This design was run with modified .lib files in place of the original ASAP7 PDK's. Gate delays, capacitances and power were changed (see the excerpt below), so these are not the results of the original ASAP7. The PDK's .lef, .gds and wire RC files are unchanged.

**config.mk**
```make
export PLATFORM = asap7
export DESIGN_NAME = gin_mc_buffered
export DESIGN_NICKNAME = d
export VERILOG_FILES = /design/src/rtl/gin_mc_buffered.sv
export SDC_FILE = /design/constraint.sdc
export NUM_CORES = 1
export LEC_CHECK = 0
export BUFFER_PORTS_ARGS = -buffer_cell BUFx2_ASAP7_75t_R
export CORE_ASPECT_RATIO = 1.25
export CORE_MARGIN = 1
export CORE_UTILIZATION = 54
export CORNER = TC
export DETAILED_ROUTE_END_ITERATION = 7
export PLACE_DENSITY = 0.86
export SYNTH_ARGS = -nofsm -noshare
export SYNTH_HDL_FRONTEND = slang
export SYNTH_SLANG_ARGS = --single-unit
export TC_NLDM_LIB_FILES = /design/modified/asap7sc7p5t_AO_RVT_TT_nldm_211120.lib /design/modified/asap7sc7p5t_INVBUF_RVT_TT_nldm_220122.lib /design/modified/asap7sc7p5t_OA_RVT_TT_nldm_211120.lib /design/modified/asap7sc7p5t_SIMPLE_RVT_TT_nldm_211120.lib /design/modified/asap7sc7p5t_SEQ_RVT_TT_nldm_220123.lib
```
**constraint.sdc**
```tcl
# times in ps, capacitances in fF
create_clock -name clk -period 750 [get_ports clk]
set_input_delay 0 -clock clk [delete_from_list [all_inputs] [get_ports clk]]
set_output_delay 0 -clock clk [all_outputs]
set_load 0.5 [all_outputs]
```
**src/rtl/gin_mc_buffered.sv**
```systemverilog
// gin_mc_buffered
// ---------------
// Buffered multicast receiver for one PE port on the Global Input Network.
// A programmable ID and match mask select which bus tags this port takes.
// Tags can match exactly, under a mask, or as an all-ones broadcast.
// Accepted bus transfers are written into a small FIFO, so PE back-pressure
// never reaches the bus directly.
//
// Handshake semantics (both sides):
//   A transfer happens on a rising edge where valid and ready are both high.
//   - Bus side: bus_valid comes from the bus and bus_ready from this port.
//     bus_ready is low whenever the tag does not match, so the bus can AND
//     the ready signals of the matching ports only.
//   - PE side: pe_valid comes from this port and pe_ready from the PE.
//     pe_valid and pe_data come from registers only.
//
// Parameters:
//   ID_SIZE   - width of id, mask and tag
//   DATA_SIZE - payload width
//   DEPTH     - FIFO entries (power of two, >= 2)
//   CNT_SIZE  - width of the saturating accepted-transfer counter
//
// Ports:
//   clk, rst             - clock (rising edge), asynchronous active-high reset
//   set_id, id_in        - load a new ID on the next edge
//   set_mask, mask_in    - load a new mask on the next edge (1 = bit compared)
//   bcast_en             - accept the all-ones tag as a broadcast
//   flush                - synchronous clear of the FIFO contents
//   id                   - current ID register
//   tag, bus_valid,
//   bus_data, bus_ready  - GIN bus side
//   pe_valid, pe_data,
//   pe_ready             - PE side (FIFO head)
//   hit                  - combinational tag match, ignores FIFO space
//   acc_cnt              - saturating count of accepted transfers

`ifndef XID_BITS
`define XID_BITS 5
`endif

module gin_mc_buffered #(
    parameter int ID_SIZE   = `XID_BITS,
    parameter int DATA_SIZE = 32,
    parameter int DEPTH     = 2,
    parameter int CNT_SIZE  = 16
) (
    input  logic                 clk,
    input  logic                 rst,
    input  logic                 set_id,
    input  logic [ID_SIZE-1:0]   id_in,
    input  logic                 set_mask,
    input  logic [ID_SIZE-1:0]   mask_in,
    input  logic                 bcast_en,
    input  logic                 flush,
    output logic [ID_SIZE-1:0]   id,
    input  logic [ID_SIZE-1:0]   tag,
    input  logic                 bus_valid,
    input  logic [DATA_SIZE-1:0] bus_data,
    output logic                 bus_ready,
    output logic                 pe_valid,
    output logic [DATA_SIZE-1:0] pe_data,
    input  logic                 pe_ready,
    output logic                 hit,
    output logic [CNT_SIZE-1:0]  acc_cnt
);

    localparam int AW = $clog2(DEPTH);

    localparam logic [ID_SIZE-1:0]  ID_ONES  = {ID_SIZE{1'b1}};
    localparam logic [CNT_SIZE-1:0] CNT_MAX  = {CNT_SIZE{1'b1}};
    localparam logic [CNT_SIZE-1:0] CNT_ONE  = {{(CNT_SIZE-1){1'b0}}, 1'b1};
    localparam logic [AW:0]         PTR_ONE  = {{AW{1'b0}}, 1'b1};

    logic [ID_SIZE-1:0]   mask;
    logic [DATA_SIZE-1:0] mem [DEPTH];

    // One extra pointer bit tells full apart from empty. The pointers wrap
    // naturally modulo 2*DEPTH.
    logic [AW:0] wr_ptr;
    logic [AW:0] rd_ptr;

    logic full;
    logic empty;
    logic push;
    logic pop;

    // ------------------------------------------------------------------
    // Tag decode
    // ------------------------------------------------------------------
    always_comb begin
        hit = ((tag & mask) == (id & mask)) | (bcast_en & (tag == ID_ONES));
    end

    // ------------------------------------------------------------------
    // FIFO status and handshakes
    // ------------------------------------------------------------------
    always_comb begin
        empty = (wr_ptr == rd_ptr);
        full  = (wr_ptr[AW] != rd_ptr[AW]) && (wr_ptr[AW-1:0] == rd_ptr[AW-1:0]);
    end

    // Full blocks the bus even when the PE pops in the same cycle. There is
    // no pass-through, which keeps bus_ready free of any path from pe_ready.
    assign bus_ready = hit & ~full & ~flush;
    assign pe_valid  = ~empty;
    assign pe_data   = mem[rd_ptr[AW-1:0]];

    // A flush discards any pop in the same cycle. Push is already blocked
    // through bus_ready.
    assign push = bus_valid & bus_ready;
    assign pop  = pe_valid & pe_ready & ~flush;

    // ------------------------------------------------------------------
    // ID and mask registers. A transfer in the same cycle as a set_* is
    // decided with the old values, because the new value only appears
    // after the edge.
    // ------------------------------------------------------------------
    always_ff @(posedge clk or posedge rst) begin
        if (rst) begin
            id   <= '0;
            mask <= ID_ONES;
        end else begin
            if (set_id) begin
                id <= id_in;
            end
            if (set_mask) begin
                mask <= mask_in;
            end
        end
    end

    // ------------------------------------------------------------------
    // Pointers
    // ------------------------------------------------------------------
    always_ff @(posedge clk or posedge rst) begin
        if (rst) begin
            wr_ptr <= '0;
            rd_ptr <= '0;
        end else if (flush) begin
            wr_ptr <= '0;
            rd_ptr <= '0;
        end else begin
            if (push) begin
                wr_ptr <= wr_ptr + PTR_ONE;
            end
            if (pop) begin
                rd_ptr <= rd_ptr + PTR_ONE;
            end
        end
    end

    // ------------------------------------------------------------------
    // Storage. Reset clears it so that pe_data reads zero after reset.
    // ------------------------------------------------------------------
    always_ff @(posedge clk or posedge rst) begin
        if (rst) begin
            for (int i = 0; i < DEPTH; i++) begin
                mem[i] <= '0;
            end
        end else if (push) begin
            mem[wr_ptr[AW-1:0]] <= bus_data;
        end
    end

    // ------------------------------------------------------------------
    // Accepted-transfer counter. It saturates and survives a flush.
    // ------------------------------------------------------------------
    always_ff @(posedge clk or posedge rst) begin
        if (rst) begin
            acc_cnt <= '0;
        end else if (push && (acc_cnt != CNT_MAX)) begin
            acc_cnt <= acc_cnt + CNT_ONE;
        end
    end

endmodule

```
**asap7_excerpts/config.mk**
```make
# Some lines of asap7/config.mk
# A value set with ?= is a default, which the design's own settings replace.
export DONT_USE_CELLS          = *x1p*_ASAP7* *xp*_ASAP7*
export DONT_USE_CELLS          += SDF* ICG*
export PLACE_DENSITY ?= 0.60
export MIN_ROUTING_LAYER       ?= M2
export MIN_CLK_ROUTING_LAYER   ?= M4
export MAX_ROUTING_LAYER       ?= M7
```
**asap7_excerpts/tech.lef**
```lef
# Some lines of asap7/lef/asap7_tech_1x_201209.lef
LAYER M2
  TYPE ROUTING ;
  DIRECTION HORIZONTAL ;
  WIDTH 0.018 ;
  PITCH 0.045 0.036 ;
END M2
LAYER M3
  TYPE ROUTING ;
  DIRECTION VERTICAL ;
  PITCH 0.036 ;
  WIDTH 0.018 ;
END M3
LAYER M4
  TYPE ROUTING ;
  DIRECTION HORIZONTAL ;
  PITCH 0.048 ;
  WIDTH 0.024 ;
END M4
LAYER M5
  TYPE ROUTING ;
  DIRECTION VERTICAL ;
  PITCH 0.048 ;
  WIDTH 0.024 ;
END M5
LAYER M6
  TYPE ROUTING ;
  DIRECTION HORIZONTAL ;
  PITCH 0.064 ;
  WIDTH 0.032 ;
END M6
LAYER M7
  TYPE ROUTING ;
  DIRECTION VERTICAL ;
  PITCH 0.064 ;
  WIDTH 0.032 ;
  TYPE ROUTING ;
  DIRECTION VERTICAL ;
END M7
# Some lines of asap7/lef/asap7sc7p5t_28_R_1x_220121a.lef
SITE asap7sc7p5t
  CLASS CORE ;
  SIZE 0.054 BY 0.270 ;
END asap7sc7p5t
```
**asap7_excerpts/setRC.tcl**
```tcl
# Some lines of asap7/setRC.tcl
# Resistance in kohm and capacitance in fF, per um of wire. Final timing uses extracted values instead.
set_layer_rc -layer M2 -resistance 4.62311E-02 -capacitance 1.84542E-01
set_layer_rc -layer M3 -resistance 3.63251E-02 -capacitance 1.53955E-01
set_layer_rc -layer M4 -resistance 2.03083E-02 -capacitance 1.89434E-01
set_layer_rc -layer M5 -resistance 1.93005E-02 -capacitance 1.71593E-01
set_layer_rc -layer M6 -resistance 1.18619E-02 -capacitance 1.76146E-01
set_layer_rc -layer M7 -resistance 1.25311E-02 -capacitance 1.47030E-01
set_wire_rc -signal -resistance 3.23151E-02 -capacitance 1.73323E-01
set_wire_rc -clock -resistance 5.13971E-02 -capacitance 1.44549E-01
```
**asap7_excerpts/modified/cells.lib**
```liberty
/* modified .lib: these are not the original PDK's values */
/* An excerpt, not the whole library; the values are the modified ones that the flow read. Cells:
   for some kinds of gate, the type with the most total area after synthesis. Some cells of the
   worst setup path after layout are included. Delay tables are given for some arcs of that path,
   cut to the rows and columns near its slews and loads. Where several tables fit an arc's edges,
   the slowest sets its delay; tables that set no delay on this path are left out. The other tables
   are samples, cut to their first index points. All files have the units and conditions of the
   first. Other cells, attributes and tables are omitted. */
/* /design/modified/asap7sc7p5t_AO_RVT_TT_nldm_211120.lib (modified) */
library (asap7sc7p5t_AO_RVT_TT_nldm_211120) {
  delay_model : table_lookup;
  capacitive_load_unit (1,ff);
  leakage_power_unit : "1pW";
  time_unit : "1ps";
  voltage_unit : "1V";
  nom_voltage : 0.7;
  lu_table_template (delay_template_7x7_x1) {
    variable_1 : input_net_transition;
    variable_2 : total_output_net_capacitance;
  }
  cell (AO21x1_ASAP7_75t_R) {
    area : 0.08748;
    leakage_power () {
      value : 167.44;
    }
    pin (Y) {
      direction : output;
      function : "(A1 * A2) + (B)";
      max_capacitance : 46.08;
      timing () {
        related_pin : "A1";
        timing_sense : positive_unate;
        timing_type : combinational;
        cell_rise (delay_template_7x7_x1) {
          index_1 ("5, 10, 20");
          index_2 ("0.72, 1.44");
          values ( \
            "11.1068, 13.2868", \
            "11.8448, 14.0237", \
            "13.2005, 15.3817" \
          );
        }
      }
    }
    pin (A1) {
      direction : input;
      capacitance : 0.66167;
    }
    pin (A2) {
      direction : input;
      capacitance : 0.678324;
    }
    pin (B) {
      direction : input;
      capacitance : 0.679177;
    }
  }
}
/* /design/modified/asap7sc7p5t_INVBUF_RVT_TT_nldm_220122.lib (modified) */
library (asap7sc7p5t_INVBUF_RVT_TT_nldm_211120) {
  lu_table_template (delay_template_7x7_x1) {
    variable_1 : input_net_transition;
    variable_2 : total_output_net_capacitance;
  }
  cell (BUFx2_ASAP7_75t_R) {
    area : 0.0729;
    leakage_power () {
      value : 206.003;
    }
    pin (Y) {
      direction : output;
      function : "A";
      max_capacitance : 92.16;
      timing () {
        related_pin : "A";
        timing_sense : positive_unate;
        timing_type : combinational;
        cell_rise (delay_template_7x7_x1) {
          index_1 ("5, 10");
          index_2 ("1.44, 2.88, 5.76");
          values ( \
            "15.5966, 18.6502, 24.1528", \
            "17.2338, 20.2232, 25.8266" \
          );
        }
      }
    }
    pin (A) {
      direction : input;
      capacitance : 0.747991;
    }
  }
  cell (INVx1_ASAP7_75t_R) {
    area : 0.04374;
    leakage_power () {
      value : 131.478;
    }
    pin (Y) {
      direction : output;
      function : "!A";
      max_capacitance : 46.08;
      timing () {
        related_pin : "A";
        timing_sense : negative_unate;
        timing_type : combinational;
        cell_rise (delay_template_7x7_x1) {
          index_1 ("5, 10, 20");
          index_2 ("0.72, 1.44, 2.88");
          values ( \
            "6.90715, 9.84125, 15.5755", \
            "8.69936, 11.6159, 17.3129", \
            "11.5932, 15.2686, 21.1646" \
          );
        }
      }
    }
    pin (A) {
      direction : input;
      capacitance : 0.855501;
    }
  }
}
/* /design/modified/asap7sc7p5t_OA_RVT_TT_nldm_211120.lib (modified) */
library (asap7sc7p5t_OA_RVT_TT_nldm_211120) {
  lu_table_template (delay_template_7x7_x1) {
    variable_1 : input_net_transition;
    variable_2 : total_output_net_capacitance;
  }
  power_lut_template (power_template_7x7_x1) {
    variable_1 : input_transition_time;
    variable_2 : total_output_net_capacitance;
  }
  cell (OA21x2_ASAP7_75t_R) {
    area : 0.10206;
    leakage_power () {
      value : 357.422;
    }
    pin (Y) {
      direction : output;
      function : "(A1 * B) + (A2 * B)";
      max_capacitance : 92.16;
      timing () {
        related_pin : "A2";
        timing_sense : positive_unate;
        timing_type : combinational;
        cell_rise (delay_template_7x7_x1) {
          index_1 ("160, 320");
          index_2 ("1.44, 2.88");
          values ( \
            "27.259, 29.5776", \
            "34.3377, 36.9245" \
          );
        }
      }
      internal_power () {
        related_pin : "B";
        when : "(!A1 * A2)";
        rise_power (power_template_7x7_x1) {
          index_1 ("5, 10");
          index_2 ("1.44, 2.88, 5.76");
          values ( \
            "0.142455, 0.149339, 0.156323", \
            "0.139418, 0.146094, 0.153257" \
          );
        }
      }
    }
    pin (A1) {
      direction : input;
      capacitance : 0.809839;
    }
    pin (A2) {
      direction : input;
      capacitance : 0.853941;
    }
    pin (B) {
      direction : input;
      capacitance : 0.836075;
    }
  }
}
/* /design/modified/asap7sc7p5t_SIMPLE_RVT_TT_nldm_211120.lib (modified) */
library (asap7sc7p5t_SIMPLE_RVT_TT_nldm_211120) {
  lu_table_template (delay_template_7x7_x1) {
    variable_1 : input_net_transition;
    variable_2 : total_output_net_capacitance;
  }
  power_lut_template (power_template_7x7_x1) {
    variable_1 : input_transition_time;
    variable_2 : total_output_net_capacitance;
  }
  cell (AND2x2_ASAP7_75t_R) {
    area : 0.08748;
    leakage_power () {
      value : 251.64;
    }
    pin (Y) {
      direction : output;
      function : "(A * B)";
      max_capacitance : 92.16;
      timing () {
        related_pin : "A";
        timing_sense : positive_unate;
        timing_type : combinational;
        cell_rise (delay_template_7x7_x1) {
          index_1 ("5, 10, 20");
          index_2 ("1.44, 2.88, 5.76");
          values ( \
            "14.7162, 17.4298, 22.1446", \
            "15.6335, 18.339, 23.0719", \
            "17.3819, 20.0827, 24.8035" \
          );
        }
      }
    }
    pin (A) {
      direction : input;
      capacitance : 0.676656;
    }
    pin (B) {
      direction : input;
      capacitance : 0.736851;
    }
  }
  cell (NAND2x1_ASAP7_75t_R) {
    area : 0.08748;
    leakage_power () {
      value : 176.085;
    }
    pin (Y) {
      direction : output;
      function : "(!A) + (!B)";
      max_capacitance : 46.08;
      internal_power () {
        related_pin : "B";
        rise_power (power_template_7x7_x1) {
          index_1 ("5, 10");
          index_2 ("0.72, 1.44, 2.88");
          values ( \
            "0.207468, 0.215721, 0.222405", \
            "0.199306, 0.205772, 0.213251" \
          );
        }
      }
    }
    pin (A) {
      direction : input;
      capacitance : 1.00008;
    }
    pin (B) {
      direction : input;
      capacitance : 1.00023;
    }
  }
  cell (NAND3x2_ASAP7_75t_R) {
    area : 0.2916;
    pin (Y) {
      direction : output;
      function : "(!A) + (!B) + (!C)";
      max_capacitance : 92.16;
      timing () {
        related_pin : "B";
        timing_sense : negative_unate;
        timing_type : combinational;
        cell_rise (delay_template_7x7_x1) {
          index_1 ("40, 80, 160");
          index_2 ("46.08, 92.16");
          values ( \
            "67.9007, 121.915", \
            "76.451, 130.886", \
            "94.5209, 148.535" \
          );
        }
      }
    }
    pin (A) {
      direction : input;
      capacitance : 2.67028;
    }
    pin (B) {
      direction : input;
      capacitance : 2.61021;
    }
    pin (C) {
      direction : input;
      capacitance : 2.40852;
    }
  }
  cell (NOR3x1_ASAP7_75t_R) {
    area : 0.16038;
    leakage_power () {
      value : 258.573;
    }
    pin (Y) {
      direction : output;
      function : "(!A * !B * !C)";
      max_capacitance : 46.08;
      timing () {
        related_pin : "A";
        timing_sense : negative_unate;
        timing_type : combinational;
        cell_rise (delay_template_7x7_x1) {
          index_1 ("5, 10, 20");
          index_2 ("0.72, 1.44");
          values ( \
            "8.33865, 11.0575", \
            "9.56419, 12.3584", \
            "11.7453, 14.9587" \
          );
        }
      }
    }
    pin (A) {
      direction : input;
      capacitance : 1.92113;
    }
    pin (B) {
      direction : input;
      capacitance : 1.86619;
    }
    pin (C) {
      direction : input;
      capacitance : 1.80339;
    }
  }
  cell (OR3x1_ASAP7_75t_R) {
    area : 0.08748;
    leakage_power () {
      value : 289.444;
    }
    pin (Y) {
      direction : output;
      function : "(A) + (B) + (C)";
      max_capacitance : 46.08;
      timing () {
        related_pin : "A";
        timing_sense : positive_unate;
        timing_type : combinational;
        cell_rise (delay_template_7x7_x1) {
          index_1 ("5, 10");
          index_2 ("0.72, 1.44, 2.88");
          values ( \
            "8.11587, 9.98265, 13.5302", \
            "9.13804, 11.0013, 14.5545" \
          );
        }
      }
    }
    pin (A) {
      direction : input;
      capacitance : 0.786707;
    }
    pin (B) {
      direction : input;
      capacitance : 0.735572;
    }
    pin (C) {
      direction : input;
      capacitance : 0.735953;
    }
  }
  cell (TIEHIx1_ASAP7_75t_R) {
    area : 0.04374;
    leakage_power () {
      value : 1.5783;
    }
    pin (H) {
      direction : output;
      function : "1";
    }
  }
  cell (XNOR2x1_ASAP7_75t_R) {
    area : 0.17496;
    leakage_power () {
      value : 618.046;
    }
    pin (Y) {
      direction : output;
      function : "(A * B) + (!A * !B)";
      max_capacitance : 46.08;
    }
    pin (A) {
      direction : input;
      capacitance : 2.12738;
    }
    pin (B) {
      direction : input;
      capacitance : 2.12289;
    }
  }
  cell (XOR2x2_ASAP7_75t_R) {
    area : 0.16038;
    pin (Y) {
      direction : output;
      function : "(A * !B) + (!A * B)";
      max_capacitance : 92.16;
      timing () {
        related_pin : "A";
        timing_sense : positive_unate;
        timing_type : combinational;
        when : "!B";
        cell_fall (delay_template_7x7_x1) {
          index_1 ("20, 40");
          index_2 ("1.44, 2.88");
          values ( \
            "25.5332, 28.5317", \
            "30.95, 33.9503" \
          );
        }
      }
    }
    pin (A) {
      direction : input;
      capacitance : 1.28917;
    }
    pin (B) {
      direction : input;
      capacitance : 1.36084;
    }
  }
}
/* /design/modified/asap7sc7p5t_SEQ_RVT_TT_nldm_220123.lib (modified) */
library (asap7sc7p5t_SEQ_RVT_TT_nldm_220123) {
  lu_table_template (delay_template_7x7) {
    variable_1 : input_net_transition;
    variable_2 : total_output_net_capacitance;
  }
  power_lut_template (passive_power_template_7x1) {
    variable_1 : input_transition_time;
  }
  cell (DFFASRHQNx1_ASAP7_75t_R) {
    area : 0.37908;
    leakage_power () {
      value : 522.285;
    }
    pin (QN) {
      direction : output;
      function : "IQN";
      max_capacitance : 46.08;
      timing () {
        related_pin : "CLK";
        timing_sense : non_unate;
        timing_type : rising_edge;
        cell_fall (delay_template_7x7) {
          index_1 ("10, 20, 40");
          index_2 ("0.72, 1.44, 2.88");
          values ( \
            "33.4972, 37.1119, 42.7461", \
            "35.5788, 39.1945, 44.8298", \
            "39.0868, 42.7068, 48.3438" \
          );
        }
      }
    }
    pin (CLK) {
      direction : input;
      capacitance : 0.652688;
      internal_power () {
        when : "(!D * !RESETN * !SETN * !QN)";
        rise_power (passive_power_template_7x1) {
          index_1 ("5, 10");
          values ( \
            "0.267014, 0.264108" \
          );
        }
      }
    }
    pin (D) {
      direction : input;
      capacitance : 0.791967;
    }
    pin (RESETN) {
      direction : input;
      capacitance : 1.0431;
    }
    pin (SETN) {
      direction : input;
      capacitance : 1.52202;
    }
    ff (IQN,IQNN) {
      clear : "!SETN";
      clocked_on : "CLK";
      next_state : "!D";
      preset : "!RESETN";
    }
  }
}
```
The following results are with the modified .lib, not the original.
## Cells and area after synthesis, for the excerpt's cell types

Instances and area:

| cell | number | area of all instances (µm²) |
|---|---|---|
| DFFASRHQNx1 | 94 | 35.634 |
| OA21x2 | 106 | 10.818 |
| NAND2x1 | 78 | 6.823 |
| AO21x1 | 33 | 2.887 |
| INVx1 | 63 | 2.756 |
| XNOR2x1 | 8 | 1.400 |
| XOR2x2 | 7 | 1.123 |
| OR3x1 | 11 | 0.962 |
| BUFx2 | 13 | 0.948 |
| AND2x2 | 5 | 0.437 |
| NAND3x2 | 1 | 0.292 |
| NOR3x1 | 1 | 0.160 |
| TIEHIx1 | 1 | 0.044 |
| other types (20) | 51 | 6.371 |
| all cells | 472 | 70.655 |

## Slew, load and delay along the final worst setup path

Loads are pin plus wire capacitance. Wire resistance can move a delay away from a plain table lookup.

- Path kind: reg-to-reg
- Clock arrival at the launching flip-flop: 65.1 ps

Arc by arc:

| cell | timing arc | edges | wire delay to the input (ps) | slew at the input (ps) | fanout | load (fF) | cell delay (ps) | output arrival (ps) |
|---|---|---|---|---|---|---|---|---|
| DFFASRHQNx1 | CLK->QN | rise->fall | 0.0 | 30.5 | 2 | 2.77 | 46.1 | 111.2 |
| XOR2x2 | A->Y | fall->fall | 0.2 | 23.6 | 1 | 1.20 | 26.0 | 137.4 |
| OA222x2 | C1->Y | fall->fall | 0.1 | 9.2 | 1 | 0.58 | 17.7 | 155.2 |
| AO32x2 | B2->Y | fall->fall | 0.0 | 6.1 | 39 | 37.40 | 59.5 | 214.8 |
| NAND3x2 | B->Y | fall->rise | 8.7 | 102.9 | 64 | 69.39 | 101.3 | 324.8 |
| OA21x2 | A2->Y | rise->rise | 20.0 | 215.0 | 1 | 1.06 | 29.0 | 373.8 |
| BUFx2 | A->Y | rise->rise | 0.2 | 9.4 | 1 | 1.21 | 16.5 | 390.5 |

- Data arrival time: 390.7 ps
- Data required time: 802.4 ps
- Setup slack: 411.7 ps

The following results are with the modified .lib, not the original.
==> flow_results.org <==
** Timing
- Max-slew headroom at the worst pin :: 32.8%
- Period utilisation layout :: 45.1%
- Highest attainable clock frequency :: 2960 MHz
- Post-route worst hold slack :: -6.52 ps
- Crit path time final :: 338 ps
- Smallest setup slack after layout :: 412 ps
- Between clock sinks in the finished design, the worst skew comes to 5.78 ps.
- For the final routed database, the setup TNS stands at 0 ps.
- Slew at the pin closest to its max-slew limit :: 215 ps
- Setup repair after global routing left no endpoint under its margin.
- Final setup violation count :: 0
- The final-report hold violation count is 6.
- Max Slew Vio Count :: 0

** Worst setup path
- Req. time, crit path :: 802 ps
- The worst setup path is of the reg2reg kind.
- Crit-path max FO :: 64
- STA classifies the critical path startpoint as a flip-flop.
- Cell chain of the critical path :: XOR2x2, OA222x2, AO32x2, NAND3x2, OA21x2, BUFx2
- Largest incremental delay on the critical path :: 101 ps
- Crit-path leading delay family :: compound AO/OA/AOI/OAI gates
- Worst Path Arrival :: 391 ps
- Worst-path cell with the longest stage delay :: NAND3x2_ASAP7_75t_R
- Crit end category :: flip-flop
- Together, buffers and inverters on the worst path number 1.

** Pwr
- After layout, the design draws a total of 0.000580 W.
- The analysis attributes to cell leakage a power of 137 nW.
- Internal Power :: 0.000377 W
- IR analysis of the VDD net gives a maximum drop of 2460 µV.
- Total power divided by cell area :: 5770 mW/mm²
- Switching share of power :: 35.0%
- Net switching power :: 0.000203 W
- Of the total power, the clock network draws 18.8%.
- Of the total power, registers draw 36.3%.
- In this run, the combinational gates consume 44.9% of the power.

** Synth
- In the post-synthesis netlist, the biggest area contributors are DFFASRHQNx1_ASAP7_75t_R (50%), OA21x2_ASAP7_75t_R (15%), NAND2x1_ASAP7_75t_R (9.7%).
- The most used flip-flop cell after synthesis is DFFASRHQNx1_ASAP7_75t_R.
- Share of synthesized registers carrying an async set or reset :: 100%
- For this run, the number of Yosys warnings is 1.
- Post-synthesis average cell area :: 0.150 µm²
- The synthesized netlist occupies a cell area of 70.7 µm².
- Synth area leader :: DFFASRHQNx1_ASAP7_75t_R
- Most frequent cell after synthesis :: OA21x2_ASAP7_75t_R
- Synthesized flop and latch total :: 94
- Unique masters post-synth :: 33
- Synth top cells by count :: OA21x2_ASAP7_75t_R (106), DFFASRHQNx1_ASAP7_75t_R (94), NAND2x1_ASAP7_75t_R (78), INVx1_ASAP7_75t_R (63), AO21x1_ASAP7_75t_R (33)
- Summing the sequential cell areas from Yosys gives 50.4% of the chip area.
- Post-synthesis cell count :: 472
- Post-synth top area share :: 50.4%

** Final layout
- Post-route cell area :: 100 µm²
- Net total in the final layout :: 931
- Layout fillers :: 583
- Of the cells placed in the final design, the portion with a size suffix greater than 1 is 54.1%.
- Number of antenna diodes :: 0
- Compared with the post-synthesis result, the final layout area differs by 42.2%.

** Floorplan
- The die is 12.2 µm wide.
- Initial core utilization :: 54.8%
- 111 I/O pins were placed.
- The floorplan has 47 rows.
- Total die area :: 181 µm²
- Placeable core region :: 129 µm²
- In this run the vertical extent of the chip is 14.8 µm.

** Placed design
- Worst-case setup slack after placement :: 450 ps
- Routability-driven placement finished with a final weighted congestion of 0.556.
- IO Port Bufs :: 110
- In this run the cell area measured after placement is 83.0 µm².
- Post-detail-place hpwl :: 936 µm

** Clock tree
- Htree depth :: 3
- Clock slew at the register clock pins of the worst setup and hold paths :: 31 ps
- Clock buffer depth :: 2
- The tree built by TritonCTS fans out to 94 sinks.
- Counting the buffers created by CTS gives 9.
- At the later pin of the worst-skew pair, clock insertion delay measures 65 ps.
- The number of gates resized after CTS was 0.
- TritonCTS built the clock tree.
- The cell sitting at the root of the clock tree is a BUFx4_ASAP7_75t_R.

** Routing
- For this run, design rule violations remaining after detail routing come to 0.
- Vias per Instance :: 6.04
- The routed design has 1650 µm of wire.
- Count of nets left with antenna violations after detail routing :: 0
- Via count :: 5888
- Drt first-iter violations :: 126
- Dividing the detail-routed wire length by the instance count gives 1.69 µm.
- For this run, the detailed router's first-pass iteration total came to 4.

** Run status
- The checks that failed: negative hold slack.
- Run status :: finished with violations

** Global route
- Global-route wire length before repair :: 2480 µm
- In the global route stage, overall resource usage came out at 10.5%.
- The via count of the first global-routing pass was 5516.
- After global routing the overflow that remains totals 0.
- Maximum number of pins on one net before global-route repair :: 68

** Flow run
- Max_cap viols :: 0

** Worst hold path
- The worst hold path belongs to the class in2async.
sequential cells by signal, indices dropped and copies added (netlist names):
signal / cells
id: 5
rd_ptr: 2
acc_cnt: 16
wr_ptr: 2
mem: 64
mask: 5
power groups by stage:
stage,registers [W],logic [W],clock network (W)
global placement,0.000213,0.000211,0
global route,0.000213,0.000272,0.000114
detailed placement,0.000215,0.000214,0
finish,0.000211,0.000260,0.000109
floorplan,0.000212,0.000159,0
CTS,0.000210,0.000249,0.000109
layout by cell type, fill, tap and decap left out, types with 3 or more instances in the layout:
master                   instances
XOR2x2_ASAP7_75t_R               7
BUFx4_ASAP7_75t_R                9
AND2x2_ASAP7_75t_R               5
XNOR2x1_ASAP7_75t_R              8
TIEHIx1_ASAP7_75t_R             94
OA21x2_ASAP7_75t_R             106
OR4x1_ASAP7_75t_R                9
DFFASRHQNx1_ASAP7_75t_R         94
NAND2x1_ASAP7_75t_R             78
AO21x1_ASAP7_75t_R              33
OAI21x1_ASAP7_75t_R              3
BUFx2_ASAP7_75t_R              327
XNOR2x2_ASAP7_75t_R              6
OR3x1_ASAP7_75t_R               11
INVx1_ASAP7_75t_R               62
AND3x1_ASAP7_75t_R               4
per-stage QoR:
| stage | hold slack (ps) | std cells | utilization (%) |
|---|---|---|---|
| 3_5_place_dp | 20.5 | 744 | 64.5 |
| 4_1_cts | -46.9 | 913 | 74.5 |
| 3_3_place_gp | 20.5 | 744 | 64.5 |
| 5_1_grt | -6.04 | 975 | 78.0 |
| 2_1_floorplan | 5.81 | 565 | - |
| 6_report | -6.52 | 975 | 78.0 |
routing by layer:
metal  global-route usage (%)  wire [µm]  vias to the layer above
M1                          -          -                     2227
M2                       20.5        517                     3167
M3                       23.3        888                      424
M4                       3.91        187                       68
M5                       3.35         59                        2
M6                          0          0                        0
M7                          0          0                        -
cell families (layout without fill, tap and decap cells):
family | after synthesis | in the layout | synth area share, %
flops | 94 | 94 | 50.4
compound gates | 147 | 147 | 20.9
buf+inv | 90 | 406 | 7.68
xor+xnor | 22 | 22 | 5.18
other cells | 1 | 94 | 0.0619
simple gates | 118 | 118 | 15.7
layout make-up:
cell class                      instances  area [µm²]  share of cell area (%)
Sequential cell                        94        35.6                    35.5
Inverter                               63        2.80                    2.79
Timing Repair Buffer                  327        23.9                    23.8
Tap cell                               94        2.74                    2.73
Tie cell                               94        4.11                    4.09
Multi-Input combinational cell        287        29.6                    29.4
Clock inverter                          2       0.146                   0.145
Clock buffer                           14        1.59                    1.58
timing repair:
| item | 4_1_cts | 5_1_grt |
|---|---|---|
| endpoints found under the setup margin | 0 | 0 |
| hold buffers | 153 | 62 |
| setup buffers | 0 | 0 |
| endpoints found under the hold margin | 133 | 74 |
final timing paths:
check | slack [ps] | depth (start not counted) | start | end
max | 412 | 6 | id[4] | mem[53]
min | -7 | 3 | rst | acc_cnt[7]
max reg2reg | 412 | 6 | id[4] | mem[53]
min reg2reg | 41 | 1 | acc_cnt[15] | acc_cnt[15]
max in group asynchronous | 622 | 4 | rst | mem[32]
min in group clk | 0.1 | 6 | bus_valid | acc_cnt[15]
worst register-to-register path, stage by stage (launching register included):
cell and delay, ps:
DFFASRHQNx1_ASAP7_75t_R 46, XOR2x2_ASAP7_75t_R 26, OA222x2_ASAP7_75t_R 18, AO32x2_ASAP7_75t_R 60, NAND3x2_ASAP7_75t_R 110, OA21x2_ASAP7_75t_R 49
BUFx2_ASAP7_75t_R 17
(Power assumes the default switching activity.)
